===== config.mk =====
export PLATFORM = asap7
export DESIGN_NAME = spi_cmd_ctrl_flat
export DESIGN_NICKNAME = d
export VERILOG_FILES = /design/src/rtl/spi_cmd_ctrl_if.sv /design/src/rtl/spi_cmd_ctrl.sv /design/src/flat_wrapper.sv
export SDC_FILE = /design/constraint.sdc
export NUM_CORES = 1
export LEC_CHECK = 0
export BUFFER_PORTS_ARGS = -buffer_cell BUFx2_ASAP7_75t_R
export CORE_UTILIZATION = 55
export CORNER = TC
export CTS_BUF_LIST = BUFx16f_ASAP7_75t_R
export CTS_CLUSTER_DIAMETER = 15
export DETAILED_ROUTE_END_ITERATION = 8
export GPL_TIMING_DRIVEN = 0
export PLACE_DENSITY = 0.8
export SLEW_MARGIN = 20
export SYNTH_ARGS = -nofsm -noshare
export SYNTH_HDL_FRONTEND = slang
export SYNTH_SLANG_ARGS = --single-unit

===== constraint.sdc =====
# times in ps, capacitances in fF
create_clock -name clk -period 465 [get_ports clk]
set_clock_uncertainty 15 [all_clocks]
set_input_delay 46.5 -clock clk [delete_from_list [all_inputs] [get_ports clk]]
set_output_delay 46.5 -clock clk [all_outputs]
set_load 1 [all_outputs]

===== src/rtl/spi_cmd_ctrl_if.sv =====
// Bus bundle between the SPI command sequencer, the SPI byte
// receiver/transmitter and the 8-bit memory it fronts.
// The master modport is the sequencer's view; slave is the peripherals' view.
interface spi_cmd_ctrl_if;
   logic       cs_n;
   logic       rx_done;
   logic [7:0] rx_data;
   logic       tx_busy;
   logic       tx_en;
   logic [7:0] tx_data;
   logic [7:0] mem_addr;
   logic       mem_rd;
   logic [7:0] mem_rdata;
   logic       mem_wr;
   logic [7:0] mem_wdata;
   logic       err;

   modport master (
      input  cs_n, rx_done, rx_data, tx_busy, mem_rdata,
      output tx_en, tx_data, mem_addr, mem_rd, mem_wr, mem_wdata, err
   );

   modport slave (
      output cs_n, rx_done, rx_data, tx_busy, mem_rdata,
      input  tx_en, tx_data, mem_addr, mem_rd, mem_wr, mem_wdata, err
   );
endinterface


===== src/rtl/spi_cmd_ctrl.sv =====
// SPI command sequencer: decodes a command byte and an address byte inside a
// cs_n-framed transfer, then either streams write bytes into memory or
// prefetches read bytes for the transmitter, auto-incrementing the address.
// Protocol errors (unknown command, overrun, inter-byte timeout) raise a
// one-cycle err pulse.
module spi_cmd_ctrl #(
   parameter logic [7:0]  CMD_RD  = 8'h03,
   parameter logic [7:0]  CMD_WR  = 8'h02,
   parameter int unsigned TIMEOUT = 1023
) (
   input  logic           clk,
   input  logic           rst_n,
   spi_cmd_ctrl_if.master bus
);

   typedef enum logic [2:0] {
      IDLE,
      ADDR,
      WDATA,
      RDREQ,
      RDWAIT,
      TXLOAD,
      TXWAIT,
      DISCARD
   } state_t;

   localparam logic [9:0] TIMEOUT_CNT = 10'(TIMEOUT);

   state_t     state;
   logic [9:0] gap_cnt;
   logic       op_rd;

   // Frame sequencer with registered strobes; mem_rd is raised on the edge
   // that enters RDREQ so read data is ready for capture in RDWAIT.
   always_ff @(posedge clk or negedge rst_n) begin
      if (!rst_n) begin
         state         <= IDLE;
         gap_cnt       <= '0;
         op_rd         <= 1'b0;
         bus.tx_en     <= 1'b0;
         bus.tx_data   <= 8'h00;
         bus.mem_addr  <= 8'h00;
         bus.mem_rd    <= 1'b0;
         bus.mem_wr    <= 1'b0;
         bus.mem_wdata <= 8'h00;
         bus.err       <= 1'b0;
      end else begin
         bus.tx_en  <= 1'b0;
         bus.mem_rd <= 1'b0;
         bus.mem_wr <= 1'b0;
         bus.err    <= 1'b0;

         if (bus.mem_wr) begin
            bus.mem_addr <= bus.mem_addr + 8'd1;
         end

         if (bus.cs_n) begin
            state   <= IDLE;
            gap_cnt <= '0;
         end else if (state != IDLE && gap_cnt == TIMEOUT_CNT) begin
            bus.err <= 1'b1;
            state   <= IDLE;
            gap_cnt <= '0;
         end else begin
            if (bus.rx_done || state == IDLE) begin
               gap_cnt <= '0;
            end else begin
               gap_cnt <= gap_cnt + 10'd1;
            end

            case (state)
               IDLE: begin
                  if (bus.rx_done) begin
                     if (bus.rx_data == CMD_RD) begin
                        op_rd <= 1'b1;
                        state <= ADDR;
                     end else if (bus.rx_data == CMD_WR) begin
                        op_rd <= 1'b0;
                        state <= ADDR;
                     end else begin
                        bus.err <= 1'b1;
                        state   <= DISCARD;
                     end
                  end
               end

               ADDR: begin
                  if (bus.rx_done) begin
                     bus.mem_addr <= bus.rx_data;
                     if (op_rd) begin
                        bus.mem_rd <= 1'b1;
                        state      <= RDREQ;
                     end else begin
                        state <= WDATA;
                     end
                  end
               end

               WDATA: begin
                  if (bus.rx_done) begin
                     bus.mem_wr    <= 1'b1;
                     bus.mem_wdata <= bus.rx_data;
                  end
               end

               RDREQ: begin
                  if (bus.rx_done) begin
                     bus.err <= 1'b1;
                  end
                  state <= RDWAIT;
               end

               RDWAIT: begin
                  if (bus.rx_done) begin
                     bus.err <= 1'b1;
                  end
                  bus.tx_data <= bus.mem_rdata;
                  state       <= TXLOAD;
               end

               TXLOAD: begin
                  if (bus.rx_done) begin
                     bus.err <= 1'b1;
                  end
                  if (!bus.tx_busy) begin
                     bus.tx_en    <= 1'b1;
                     bus.mem_addr <= bus.mem_addr + 8'd1;
                     state        <= TXWAIT;
                  end
               end

               TXWAIT: begin
                  if (bus.rx_done) begin
                     bus.mem_rd <= 1'b1;
                     state      <= RDREQ;
                  end
               end

               DISCARD: begin
                  state <= DISCARD;
               end

               default: begin
                  state <= IDLE;
               end
            endcase
         end
      end
   end

endmodule


===== src/flat_wrapper.sv =====
// flat-port wrapper written by rule: the top's interface ports become plain ports
module spi_cmd_ctrl_flat 
#(
   parameter logic [7:0]  CMD_RD  = 8'h03,
   parameter logic [7:0]  CMD_WR  = 8'h02,
   parameter int unsigned TIMEOUT = 1023
)
  (clk, rst_n, bus_cs_n, bus_rx_done, bus_rx_data, bus_tx_busy, bus_mem_rdata, bus_tx_en, bus_tx_data, bus_mem_addr, bus_mem_rd, bus_mem_wr, bus_mem_wdata, bus_err);
  spi_cmd_ctrl_if bus_i ();
  input  logic clk;
  input  logic rst_n;
  input wire logic [$bits(bus_i.cs_n)-1:0] bus_cs_n;
  input wire logic [$bits(bus_i.rx_done)-1:0] bus_rx_done;
  input wire logic [$bits(bus_i.rx_data)-1:0] bus_rx_data;
  input wire logic [$bits(bus_i.tx_busy)-1:0] bus_tx_busy;
  input wire logic [$bits(bus_i.mem_rdata)-1:0] bus_mem_rdata;
  output wire logic [$bits(bus_i.tx_en)-1:0] bus_tx_en;
  output wire logic [$bits(bus_i.tx_data)-1:0] bus_tx_data;
  output wire logic [$bits(bus_i.mem_addr)-1:0] bus_mem_addr;
  output wire logic [$bits(bus_i.mem_rd)-1:0] bus_mem_rd;
  output wire logic [$bits(bus_i.mem_wr)-1:0] bus_mem_wr;
  output wire logic [$bits(bus_i.mem_wdata)-1:0] bus_mem_wdata;
  output wire logic [$bits(bus_i.err)-1:0] bus_err;
  assign bus_i.cs_n = bus_cs_n;
  assign bus_i.rx_done = bus_rx_done;
  assign bus_i.rx_data = bus_rx_data;
  assign bus_i.tx_busy = bus_tx_busy;
  assign bus_i.mem_rdata = bus_mem_rdata;
  assign bus_tx_en = bus_i.tx_en;
  assign bus_tx_data = bus_i.tx_data;
  assign bus_mem_addr = bus_i.mem_addr;
  assign bus_mem_rd = bus_i.mem_rd;
  assign bus_mem_wr = bus_i.mem_wr;
  assign bus_mem_wdata = bus_i.mem_wdata;
  assign bus_err = bus_i.err;
  spi_cmd_ctrl #(.CMD_RD(CMD_RD), .CMD_WR(CMD_WR), .TIMEOUT(TIMEOUT)) u_core (.clk(clk), .rst_n(rst_n), .bus(bus_i));
endmodule

# After elaboration in Yosys (flattened, before gate mapping)

Cells that the tools add are included.

Register bits after elaboration: 42
Input bits: 21
Output and inout bits: 28
Word-level logic and storage cells: 79

$add $sub $neg: 2
Equal/unequal tests: 14
Muxes and demuxes: 40
Bitwise logic cells: 2
Reduce and logical (&&, ||, !) cells: 11

Operators by type and width:

| cell                                                                    | number |
|---|---|
| 8-bit two-way mux                                                       | 5 |
| 10-bit two-way mux                                                      | 3 |
| 3-bit two-way mux                                                       | 8 |
| 3-bit one-hot mux with 7 select lines                                   | 1 |
| 1-bit two-way mux                                                       | 20 |
| 8-bit by 2-bit == test with 1-bit output, second input constant         | 2 |
| 4-bit by 3-bit inequality test with 1-bit output, second input constant | 4 |
| 8-bit one-hot mux with 2 select lines                                   | 1 |
| 3-bit == test, second input constant                                    | 4 |
| 10-bit by 1-bit adder with 10-bit output, second input constant         | 1 |
| 10-bit == test, second input constant                                   | 1 |
| 5-bit AND reduction                                                     | 2 |
| 9-bit nonzero test                                                      | 1 |
| 8-bit by 1-bit adder with 8-bit output, second input constant           | 1 |
| 3-bit by 2-bit == test with 1-bit output, second input constant         | 2 |
| 1-bit one-hot mux with 2 select lines                                   | 2 |
| 4-bit AND reduction                                                     | 1 |
| 3-bit by 1-bit == test with 1-bit output, second input constant         | 1 |
| 3-bit zero test                                                         | 1 |
| 3-bit AND reduction                                                     | 1 |
| 3-bit nonzero test                                                      | 1 |
| 3-bit OR reduction                                                      | 1 |
| 1-bit inverter                                                          | 2 |
| 2-bit nonzero test                                                      | 1 |
| other kinds (2)                                                         | 2 |

# Longest topological paths before layout

Gate-level depths: netlist of run 1.

Depth after elaboration: 7
Mapped depth: 7
Mapped depth without buffers: 5

# Worst setup path after synthesis of run 1

Ideal clock, no wire load.

Path type: reg2reg
Start point: reg u_core.gap_cnt[0]
End point: reg, netlist name u_core.bus.tx_data[0]
Library setup time: 18.8 ps
Arrival time: 270.1 ps
Data required time: 431.2 ps
Slack: 161.0 ps
Cell stages (with the launch flop): 6
Path buffers: 1
Clock period less this slack: 304.0 ps
Path through: DFFASRHQNx1 -> OR4x2 -> NOR3x2 -> AO211x2 -> BUFx2 -> OA21x2

Cells in the longest elaborated chain, start to end: 4

RTL lines:

| what                                 | line               | RTL |
|---|---|---|
| start, declared                      | spi_cmd_ctrl.sv:30 | `logic [9:0] gap_cnt;` |
| start signal, assigned               | spi_cmd_ctrl.sv:68 | `gap_cnt <= gap_cnt + 10'd1;` |
| 10-bit == test                       | spi_cmd_ctrl.sv:60 | `end else if (state != IDLE && gap_cnt == TIMEOUT_CNT) begin` |
| 1-bit logical AND                    | spi_cmd_ctrl.sv:60 |  |
| 1-bit inverter (no source line)      | n/a                |  |
| 3-bit AND reduction (no source line) | n/a                |  |

No other way between the ends.
A chain may end at the register's enable or synchronous reset.

# Worst setup path in the final report of run 1

Start point: reg u_core.gap_cnt[0]
End point: reg u_core.gap_cnt[9]

Cells in the longest elaborated chain, start to end: 4

RTL lines:

| what                                                                       | line                                   | RTL |
|---|---|---|
| 10-bit by 1-bit adder with 10-bit output or 10-bit == test (tied branches) | spi_cmd_ctrl.sv:68, spi_cmd_ctrl.sv:60 |  |
| 10-bit two-way mux or 1-bit logical AND (tied branches)                    | spi_cmd_ctrl.sv:65, spi_cmd_ctrl.sv:60 |  |
| 10-bit two-way mux (*)                                                     | spi_cmd_ctrl.sv:60                     |  |
| 10-bit two-way mux (*)                                                     | spi_cmd_ctrl.sv:57                     | `if (bus.cs_n) begin` |

Mark *: on every way between the ends. The rest lies on a longest branch, timed or not.

==> results of run 1 <==
[registers in the layout, indices dropped and copies added (netlist names)]
register,flops
u_core.gap_cnt,10
u_core.bus.mem_addr,8
u_core.bus.mem_wdata,8
u_core.bus.tx_data,8
u_core.state,3
u_core.bus.err,1
u_core.bus.mem_rd,1
u_core.bus.mem_wr,1
u_core.bus.tx_en,1
u_core.op_rd,1
[worst max-delay path: cells and delay by family, from the launching register on]
kind / cells / cell delay (ps)
AOI/OAI and AO/OA: 2 / 88
and+or+nand+nor: 3 / 117
buffers and inverters: 1 / 24
DFF: 1 / 74
[routing by layer]
layer  GRT usage (%)  up-vias
M3             15.68      191
M2             18.54     1337
M5             3.149        0
M6                 0        0
M4             2.605       42
M7                 0        -
M1                 -      973
[per-stage QoR]
stage          hold slack (ps)  cell area (sq um)  std cells  total power (uW)  setup slack [ps]
6_report                 15.63              43.24        395             456.7             135.9
5_1_grt                  13.97              43.24        395             473.3             126.0
4_1_cts                  15.40              43.24        395             459.6             137.0
3_5_place_dp             55.34              41.48        387             342.0             138.2
3_3_place_gp             54.79              41.48        387             339.4             141.2
2_1_floorplan            10.34              36.29        281             289.8             161.0
[final timing paths]
check	startpoint	to	depth (start not counted)	slack (ps)
worst max-delay path	u_core.gap_cnt[0]$_DFF_PN0_	u_core.gap_cnt[9]$_DFF_PN0_	6	136
worst min-delay path	bus_mem_rdata[5]	u_core.bus.tx_data[5]$_DFFE_PN0P_	2	16
worst max register to register	u_core.gap_cnt[0]$_DFF_PN0_	u_core.gap_cnt[9]$_DFF_PN0_	6	136
worst min register to register	u_core.gap_cnt[7]$_DFF_PN0_	u_core.gap_cnt[7]$_DFF_PN0_	2	55
max in group asynchronous	rst_n	u_core.gap_cnt[0]$_DFF_PN0_	1	372
min in group asynchronous	rst_n	u_core.bus.mem_wdata[2]$_DFFE_PN0P_	1	25
[cells by family after synthesis]
family / after synthesis / synth area share, %
fa+ha+maj: 1 / 0.3804
other cells: 1 / 0.1268
xor+xnor: 8 / 3.762
flops: 42 / 46.15
buf+inv: 47 / 7.439
simple gates: 80 / 21.85
compound gates: 61 / 20.29
[power by group through the flow]
stage          Combinational (uW)  Clock, uW  Sequential (uW)
6_report                      181        117              159
5_1_grt                       190        122              162
4_1_cts                       182        119              159
3_5_place_dp                  181          0              161
3_3_place_gp                  179          0              160
2_1_floorplan                 132          0              158
[layout make-up]
| class | instances | area (sq um) | area share (%) |
|---|---|---|---|
| Buffer | 8 | 0.8456 | 1.955 |
| Tap cell | 58 | 1.691 | 3.911 |
| Timing Repair Buffer | 48 | 3.499 | 8.092 |
| Inverter | 39 | 1.720 | 3.978 |
| Clock inverter | 3 | 0.1604 | 0.3709 |
| Clock buffer | 5 | 1.604 | 3.709 |
| Sequential cell | 42 | 15.92 | 36.82 |
| Tie cell | 42 | 1.837 | 4.248 |
| Multi-Input combinational cell | 150 | 15.97 | 36.92 |
[cell usage in the layout (no fill, tap or decap), drive strengths merged, types with 2 or more instances in the layout]
| master | n |
|---|---|
| AND3 | 12 |
| AO221 | 2 |
| OA222 | 2 |
| DFFASRHQN | 42 |
| OR4 | 8 |
| AND2 | 19 |
| INV | 42 |
| OA21 | 12 |
| AO211 | 2 |
| TIEHI | 42 |
| XNOR2 | 4 |
| XOR2 | 4 |
| NOR2 | 2 |
| AOI21 | 5 |
| OR3 | 8 |
| AO32 | 14 |
| OR2 | 6 |
| OA211 | 5 |
| BUF | 61 |
| NAND2 | 21 |
| OAI21 | 2 |
| AO21 | 15 |
==> impl_metrics.py, run 1 <==
metrics = {
    "status": {
        "status": "complete, no violations",
    },
    "logic_synthesis": {
        "synth.avg_cell_area_sq_um": 0.1437,
        "synth_cell_type_count": 36,
        "yosys_warnings": 1,
        "synthTopCellsByCount": "DFFASRHQNx1, INVx1, NAND2x1",
        "yosysMostFrequentCell": "DFFASRHQNx1",
        "async_reset_ff_share_pct": 100.0,
        "synth_largest_area_cell": "DFFASRHQNx1",
        "yosysSeqAreaShare_pct": 46.15,
        "synth_top_area_share_pct": 46.15,
        "yosys_most_used_dff": "DFFASRHQNx1",
        "ys_ff_latch": 42,
        "syn_area_sq_um": 34.50,
        "synth.area.top_cells": "DFFASRHQNx1, NAND2x1, INVx1, AO32x1, AND2x2",
        "syn-instance-count": 240,
    },
    "setup_path": {
        "start_kind": "flip-flop",
        "worst_setup_path_end_kind": "flip-flop",
        "cpPeakStageDelay_ps": 74,
        "path_class": "reg -> reg",
        "worstPathCellList": "OR4x2, NOR3x2, AOI21x1, OA211x2, BUFx4f, AND2x2",
        "path_max_fanout": 10,
        "arrival_ps": 348,
        "worstPathRequired_ps": 484,
        "cp_slowest_cell": "DFFASRHQNx1",
    },
    "route": {
        "wl_m4_um": 82,
        "post_drt_wl_per_cell_um": 1.620,
        "drc": 0,
        "num_vias": 2543,
        "routed.top_layer": "M5",
        "first_pass_iters": 4,
        "avgViaCountPerCell": 6.438,
        "routed_wl_um": 640,
        "final_antenna_net_count": 0,
        "wl_m3_um": 296,
        "wl_m2_um": 231,
        "drtIter0Drc": 81,
    },
    "worst_hold_path": {
        "hold_path.class": "in -> reg",
    },
    "floorplanning": {
        "core_area_sq_um": 61.73,
        "die_area_sq_um": 98.39,
        "initial_utilization_pct": 55.88,
        "die_y_um": 9.919,
        "io_pins": 49,
        "row_count": 29,
        "die_x_um": 9.919,
    },
    "pwr": {
        "netSwitchingFraction_pct": 31.65,
        "ir_drop_mv": 2.669,
        "p_int_uw": 312.1,
        "powerDensity_nw_per_um2": 10560,
        "clkPwrFrac_pct": 25.6,
        "combPwrFrac_pct": 39.6,
        "power_switching_uw": 144.5,
        "power_leakage_uw": 0.03033,
        "p_seq_share_pct": 34.8,
    },
    "sta": {
        "drv_slew": 0,
        "setup_viol": 0,
        "finalHoldViolCount": 0,
        "period_minus_slack_ps": 329.1,
        "grt_setup_unrepaired": "no",
        "slew_headroom_pct": 43.46,
        "setup_tns_ps": 0,
        "fmax_mhz": 3038,
        "tightestPinTransition_ps": 180.9,
        "fin_crit_sh_pct": 70.78,
    },
    "placement": {
        "io_buffers": 48,
        "hpwlAfterDp_um": 476.9,
        "gp_congestion": 0.5269,
    },
    "run": {
        "cap_viol_max_count": 0,
    },
    "clocking": {
        "cts_buffers": 5,
        "cts_setup_buffers": 0,
        "clkTransAtPathRegs_ps": 11,
        "cts_sinks": 42,
        "clockBufferDepth": 2,
        "root_buffer": "BUFx16f",
        "htree_levels": 2,
        "cts_resized": 0,
        "cts_tree": "done",
        "clock_latency_ps": 41,
        "cts_hold_buf": 0,
    },
    "final_layout": {
        "final.fill_count": 322,
        "antenna_cells": 0,
        "drive_above_1_share_pct": 36.50,
        "area_growth_pct": 25.36,
        "final_util_pct": 70.05,
        "nets": 357,
    },
    "global_route": {
        "grt_start_max_net_pins": 43,
        "overflow": 0,
        "grt_pass1_vias": 2331,
        "grt_util_all_layers_pct": 8.134,
        "grt_pass1_wl_mm": 1.041,
    },
}
(Power assumes the default switching activity.)
==> run 2, diff against run 1 <==
--- a/config.mk
+++ b/config.mk
@@ -6,13 +6,13 @@
 export NUM_CORES = 1
 export LEC_CHECK = 0
 export BUFFER_PORTS_ARGS = -buffer_cell BUFx2_ASAP7_75t_R
-export CORE_UTILIZATION = 55
+export CORE_UTILIZATION = 51
 export CORNER = TC
 export CTS_BUF_LIST = BUFx16f_ASAP7_75t_R
 export CTS_CLUSTER_DIAMETER = 15
 export DETAILED_ROUTE_END_ITERATION = 8
 export GPL_TIMING_DRIVEN = 0
-export PLACE_DENSITY = 0.8
+export PLACE_DENSITY = 0.78
 export SLEW_MARGIN = 20
 export SYNTH_ARGS = -nofsm -noshare
 export SYNTH_HDL_FRONTEND = slang
==> constraint.sdc (replaced) <==
# times in ps, capacitances in fF
create_clock -name clk -period 280 [get_ports clk]
set_clock_uncertainty 15 [all_clocks]
set_input_delay 28 -clock clk [delete_from_list [all_inputs] [get_ports clk]]
set_output_delay 28 -clock clk [all_outputs]
set_load 1 [all_outputs]
==> run 2 against run 1 <==
The run now ends with negative setup slack unresolved. First-iteration DRC count increased by 9.9%. Setup slack got worse by 140 ps. Routed wire length increased by 12%. Sequential power increased by 62%. Combinational power increased by 82%. Largest power group unchanged.
==> impl_metrics.py, run 2 (synthesis results as in run 1) <==
metrics = {
    "placement": {
        "io_buffers": 48,
        "dp.cells": 389,
        "gp_congestion": 0.5436,
        "pre_cts_slack_ps": -41.98,
        "hpwlAfterDp_um": 475.6,
    },
    "floorplanning": {
        "row_count": 30,
        "core_area_sq_um": 66.05,
        "die_area_sq_um": 104.5,
        "die_x_um": 10.22,
        "io_pins": 49,
        "die_y_um": 10.22,
        "initial_utilization_pct": 52.23,
    },
    "clocking": {
        "cts_buffers": 5,
        "root_buffer": "BUFx16f",
        "clock_latency_ps": 41,
        "htree_levels": 2,
        "cts_sinks": 42,
        "cts_tree": "done",
        "clkTransAtPathRegs_ps": 12,
        "clockBufferDepth": 2,
    },
    "setup_path": {
        "start_kind": "flip-flop",
        "worstPathCellList": "OR5x2, OR3x2, NOR2x1, XNOR2x2, AO32x1",
        "arrival_ps": 302,
        "regToRegSetupSlack_ps": -4,
        "path_class": "reg -> reg",
        "cpPeakStageDelay_ps": 70,
        "path_max_fanout": 4,
        "worstPathRequired_ps": 298,
        "crit_start": "u_core.bus.mem_addr[1]$_DFF_PN0_",
        "cp_slowest_cell": "DFFASRHQNx1",
        "r2r-start": "u_core.bus.mem_addr[1]$_DFF_PN0_",
        "worst_setup_path_end_kind": "flip-flop",
    },
    "final_layout": {
        "final_common_cell": "BUFx2",
        "largest_reg_flops": 10,
        "layout_common_cells": "BUFx2, DFFASRHQNx1, TIEHIx1",
        "final.fill_count": 334,
        "finalNonFillerCells": 433,
        "largest-register": "u_core.gap_cnt",
        "nets": 393,
        "drive_above_1_share_pct": 43.16,
        "antenna_cells": 0,
        "area_growth_pct": 34.91,
    },
    "pwr": {
        "ir_drop_mv": 4.961,
        "power_leakage_uw": 0.03594,
        "total_power_uw": 783.0,
        "powerDensity_nw_per_um2": 16820,
    },
    "global_route": {
        "grt_start_max_net_pins": 43,
        "grt_util_all_layers_pct": 8.556,
        "grt_pass1_vias": 2532,
        "grt_pass1_wl_mm": 1.126,
        "overflow": 0,
    },
    "sta": {
        "fin_crit_sh_pct": 101.5,
        "drv_slew": 0,
        "tightestPinTransition_ps": 179.3,
        "setup_viol": 1,
        "slew_headroom_pct": 43.96,
        "fmax_mhz": 3520,
        "period_minus_slack_ps": 284.1,
        "grt_setup_unrepaired": "yes",
        "finalHoldViolCount": 0,
        "setup_slack_ps": -4.083,
    },
    "route": {
        "drtIter0Drc": 89,
        "num_vias": 2747,
        "routed_wl_um": 715,
        "post_drt_wl_per_cell_um": 1.651,
        "first_pass_iters": 3,
        "avgViaCountPerCell": 6.344,
        "final_antenna_net_count": 0,
        "wl_m2_um": 242,
        "wl_m3_um": 339,
        "wl_m4_um": 85,
        "drc": 0,
    },
    "status": {
        "status": "finished with violations",
        "violations": "negative setup slack",
    },
    "worst_hold_path": {
        "min_from": "bus_rx_data[1]",
        "hold_path.class": "in -> reg",
    },
    "run": {
        "cap_viol_max_count": 0,
    },
}
## run 2: changes by cell type in the layout (fill, tap and decap cells not counted), sizes merged
cell	previous run	this run
BUF	61	96
OA211	5	6
## run 2: cell type report
| cell class | instances | area, sq um | share of cell area (%) |
|---|---|---|---|
| well taps | 60 | 1.750 | 3.759 |
| multi-input cells | 151 | 16.21 | 34.84 |
| repair buffers | 85 | 6.648 | 14.29 |
| tie cells | 42 | 1.837 | 3.947 |
| flip-flops and latches | 42 | 15.92 | 34.21 |
| clock buffers | 5 | 1.604 | 3.446 |
| inverters | 39 | 1.750 | 3.759 |
| plain buffers | 6 | 0.6561 | 1.410 |
| clock inverters | 3 | 0.1604 | 0.3446 |
## run 2: routing by layer
layer | GRT usage [%] | share of wire, % | up-vias
M1 | - | - | 1048
M2 | 18.40 | 34 | 1473
M3 | 17.04 | 47 | 187
M4 | 2.885 | 12 | 39
M5 | 3.711 | 6.6 | 0
M6 | 0 | 0 | 0
M7 | 0 | 0 | -
## run 2: power breakdown
part / total [uW] / switching, uW / leakage [uW] / internal, uW
combinational: 329 / 145 / 0.0265 / 184
sequential: 258 / 34.0 / 0.00676 / 224
clock: 196 / 70.2 / 0.00269 / 126
## run 2: through the flow
stage                     setup TNS, ps  hold slack, ps  cell area, sq um  utilization [%]
after detailed placement         -917.5           40.34             41.64            63.05
after global routing             -37.50          0.4503             46.54            70.46
after global placement           -811.6           40.24             41.64            63.05
after CTS                        -18.21         0.01731             46.04            69.71
final                            -4.083          0.6066             46.54            70.46
after floorplan                  -226.5          -8.163             36.39                -
## run 2: timing repair
action | 4_1_cts | 5_1_grt
cloned | 0 | 1
hold buffers | 13 | 1
setup buffers | 19 | 4
hold endpoints to repair | 13 | 1
resized for setup | 2 | 5
pin swaps | 6 | 9
endpoints found under the setup margin | 40 | 16
## run 2: final timing paths
kind / end / cells past startpoint
worst min-delay path: u_core.bus.mem_wdata[1]$_DFFE_PN0P_ / 2
worst min register to register: u_core.gap_cnt[7]$_DFF_PN0_ / 2
worst max register to register: u_core.bus.mem_addr[7]$_DFF_PN0_ / 5
max in group asynchronous: u_core.state[1]$_DFFE_PN0P_ / 1
min in group asynchronous: u_core.bus.mem_wdata[5]$_DFFE_PN0P_ / 1
worst max-delay path: u_core.bus.mem_addr[7]$_DFF_PN0_ / 5
## run 2: worst max-delay path: cells and delay by family (launching register included)
kind	cells	cell delay [ps]
XOR/XNOR	1	37
AND/OR/NAND/NOR	3	124
flip-flops	1	70
AO/OA/AOI/OAI	1	30
==> run 3, diff against run 2 <==
--- a/config.mk
+++ b/config.mk
@@ -6,6 +6,7 @@
 export NUM_CORES = 1
 export LEC_CHECK = 0
 export BUFFER_PORTS_ARGS = -buffer_cell BUFx2_ASAP7_75t_R
+export CORE_MARGIN = 1
 export CORE_UTILIZATION = 51
 export CORNER = TC
 export CTS_BUF_LIST = BUFx16f_ASAP7_75t_R
@@ -13,6 +14,7 @@
 export DETAILED_ROUTE_END_ITERATION = 8
 export GPL_TIMING_DRIVEN = 0
 export PLACE_DENSITY = 0.78
+export SETUP_SLACK_MARGIN = 40.0
 export SLEW_MARGIN = 20
 export SYNTH_ARGS = -nofsm -noshare
 export SYNTH_HDL_FRONTEND = slang
==> run 3 against run 2 <==
The flow still finishes with violations (negative setup slack). Non-clock buffer count is 13 higher. First-iteration DRC count is 4.5% lower. Total power is 3.2% higher. Cell count is 3.0% higher. Combinational power is 6.1% higher. Register-to-register slack worse by 4 ps. Clock power is 2% higher. Sequential cell count stayed put. Setup slack worse by 3.6 ps. Worst hold slack better by 0.079 ps. Via count is 3.1% higher. Routed wire length is 5.2% higher. Critical endpoint unchanged. Highest routed layer unchanged.
==> impl_metrics.py, run 3 (synthesis results as in run 1) <==
metrics = {
    "status": {
        "status": "finished with violations",
        "violations": "negative setup slack",
    },
    "clocking": {
        "htree_levels": 2,
        "clkTransAtPathRegs_ps": 11,
        "clockBufferDepth": 2,
        "cts_sinks": 42,
        "clock_latency_ps": 41,
        "cts_buffers": 5,
        "cts_tree": "done",
        "root_buffer": "BUFx16f",
    },
    "pwr": {
        "netSwitchingFraction_pct": 31.92,
        "p_int_uw": 549.8,
        "power_leakage_uw": 0.04003,
        "p_seq_share_pct": 32.1,
        "combPwrFrac_pct": 43.2,
        "ir_drop_mv": 5.264,
        "clkPwrFrac_pct": 24.7,
        "total_power_uw": 807.7,
        "powerDensity_nw_per_um2": 16600,
        "power_switching_uw": 257.8,
    },
    "worst_hold_path": {
        "hold_path.class": "in -> reg",
        "hold_depth": 2,
        "hold-path-endpoint": "u_core.bus.mem_wdata[7]$_DFFE_PN0P_",
        "min_from": "bus_rx_data[7]",
    },
    "placement": {
        "dp.cells": 389,
        "hpwlAfterDp_um": 481.2,
        "gp_congestion": 0.5473,
        "io_buffers": 48,
    },
    "final_layout": {
        "antenna_cells": 0,
        "area_growth_pct": 41.04,
        "largest_reg_flops": 10,
        "layout_common_cells": "BUFx2, DFFASRHQNx1, TIEHIx1",
        "multi_input_area_sq_um": 16.56,
        "final_common_cell": "BUFx2",
        "register_area_sq_um": 15.92,
        "final.fill_count": 340,
        "nets": 406,
        "largest-register": "u_core.gap_cnt",
        "finalNonFillerCells": 446,
        "drive_above_1_share_pct": 45.34,
    },
    "floorplanning": {
        "die_x_um": 10.22,
        "die_y_um": 10.22,
        "io_pins": 49,
        "die_area_sq_um": 104.5,
        "initial_utilization_pct": 52.23,
        "core_area_sq_um": 66.05,
        "row_count": 30,
    },
    "setup_path": {
        "rr_endpoint": "u_core.bus.mem_addr[7]$_DFF_PN0_",
        "crit_family": "simple AND/OR/NAND/NOR gates",
        "cpPeakStageDelay_ps": 59,
        "cp_slowest_cell": "DFFASRHQNx1",
        "regToRegSetupSlack_ps": -8,
        "worstPathCellList": "BUFx6f, OR5x2, OR3x2, NOR2x1, XNOR2x2, AO32x1",
        "r2r-start": "u_core.bus.mem_addr[0]$_DFF_PN0_",
        "worst-r2r-cell-count": 6,
        "worstPathRequired_ps": 299,
        "path_class": "reg -> reg",
        "arrival_ps": 306,
        "worst_setup_path_end_kind": "flip-flop",
        "start_kind": "flip-flop",
        "path_max_fanout": 3,
        "path_buf_inv": 1,
    },
    "route": {
        "avgViaCountPerCell": 6.352,
        "num_vias": 2833,
        "wl_m3_um": 370,
        "routed_wl_um": 752,
        "first_pass_iters": 4,
        "wl_m2_um": 260,
        "drtIter0Drc": 85,
        "post_drt_wl_per_cell_um": 1.686,
        "final_antenna_net_count": 0,
        "drc": 0,
        "wl_m4_um": 91,
        "routed.top_layer": "M5",
    },
    "sta": {
        "period_minus_slack_ps": 287.7,
        "grt_setup_unrepaired": "yes",
        "tightestPinTransition_ps": 185.5,
        "hold-worst-slack_ps": 0.6851,
        "slew_headroom_pct": 42.05,
        "setup_slack_ps": -7.655,
        "drv_slew": 0,
        "fmax_mhz": 3476,
        "setup_viol": 2,
        "finalHoldViolCount": 0,
        "fin_crit_sh_pct": 102.7,
    },
    "global_route": {
        "grt_util_all_layers_pct": 8.702,
        "overflow": 0,
        "grt_start_max_net_pins": 43,
        "grt_pass1_wl_mm": 1.148,
        "grt_pass1_vias": 2485,
    },
    "run": {
        "cap_viol_max_count": 0,
    },
}
==> run 3: cell count changes in the layout (fill, tap and decap cells not counted), sizes merged <==
cell	change
BUF	+13
OA211	-1
AO211	+1
==> run 3: how the worst max path moves through the flow <==
stage / startpoint / endpoint / slack [ps] / depth (start not counted)
6_report: u_core.bus.mem_addr[0]$_DFF_PN0_ / u_core.bus.mem_addr[7]$_DFF_PN0_ / -8 / 6
3_5_place_dp: u_core.gap_cnt[0]$_DFF_PN0_ / u_core.gap_cnt[8]$_DFF_PN0_ / -41 / 6
2_1_floorplan: u_core.gap_cnt[0]$_DFF_PN0_ / u_core.gap_cnt[1]$_DFF_PN0_ / -18 / 6
5_1_grt: u_core.bus.mem_addr[0]$_DFF_PN0_ / u_core.bus.mem_addr[7]$_DFF_PN0_ / -11 / 6
4_1_cts: u_core.bus.mem_addr[0]$_DFF_PN0_ / u_core.bus.mem_addr[6]$_DFF_PN0_ / -8 / 7
3_3_place_gp: u_core.gap_cnt[0]$_DFF_PN0_ / u_core.gap_cnt[8]$_DFF_PN0_ / -39 / 6
==> run 3: routing by layer <==
layer / global-route usage [%] / up-vias
M5: 2.669 / 0
M1: - / 1073
M3: 17.34 / 215
M2: 20.02 / 1510
M7: 0 / -
M4: 2.604 / 35
M6: 0 / 0
==> run 3: cell type report <==
| class | instances | area share [%] |
|---|---|---|
| Tie cell | 42 | 3.776 |
| Timing Repair Buffer | 96 | 16.39 |
| Clock inverter | 3 | 0.4195 |
| Clock buffer | 5 | 3.296 |
| Inverter | 39 | 3.656 |
| Sequential cell | 42 | 32.72 |
| Buffer | 8 | 2.098 |
| Tap cell | 60 | 3.596 |
| Multi-Input combinational cell | 151 | 34.04 |
==> run 3: power by group through the flow <==
stage / clock network [uW] / logic [uW] / registers (uW)
after floorplan: 0 / 220 / 262
after global placement: 0 / 299 / 266
after detailed placement: 0 / 301 / 267
after CTS: 201 / 327 / 261
after global routing: 205 / 365 / 262
final: 200 / 349 / 259
==> run 3: timing repair <==
item                                    CTS  global route
cloned                                    3             1
resized for setup                        20             8
hold buffers                             11             2
setup buffers                            19            13
pin swaps                                26            17
endpoints found under the setup margin   42            40
hold endpoints to repair                 11             2
==> run 3: stage by stage <==
stage          instance area, sq um  worst slack, ps  setup TNS, ps  util, %
6_report                      48.65           -7.655         -12.34    73.66
5_1_grt                       48.65           -10.92         -90.79    73.66
4_1_cts                       46.83           -8.006         -15.62    70.91
3_5_place_dp                  41.66           -41.32         -889.3    63.07
3_3_place_gp                  41.66           -38.86         -789.7    63.07
2_1_floorplan                 36.41           -18.08         -226.5        -
==> run 3: worst register-to-register path, stage delays in order, from the launching register on <==
cell and delay, ps:
DFFASRHQNx1 59, BUFx6f 22, OR5x2 56, OR3x2 44, NOR2x1 18, XNOR2x2 37, AO32x1 30
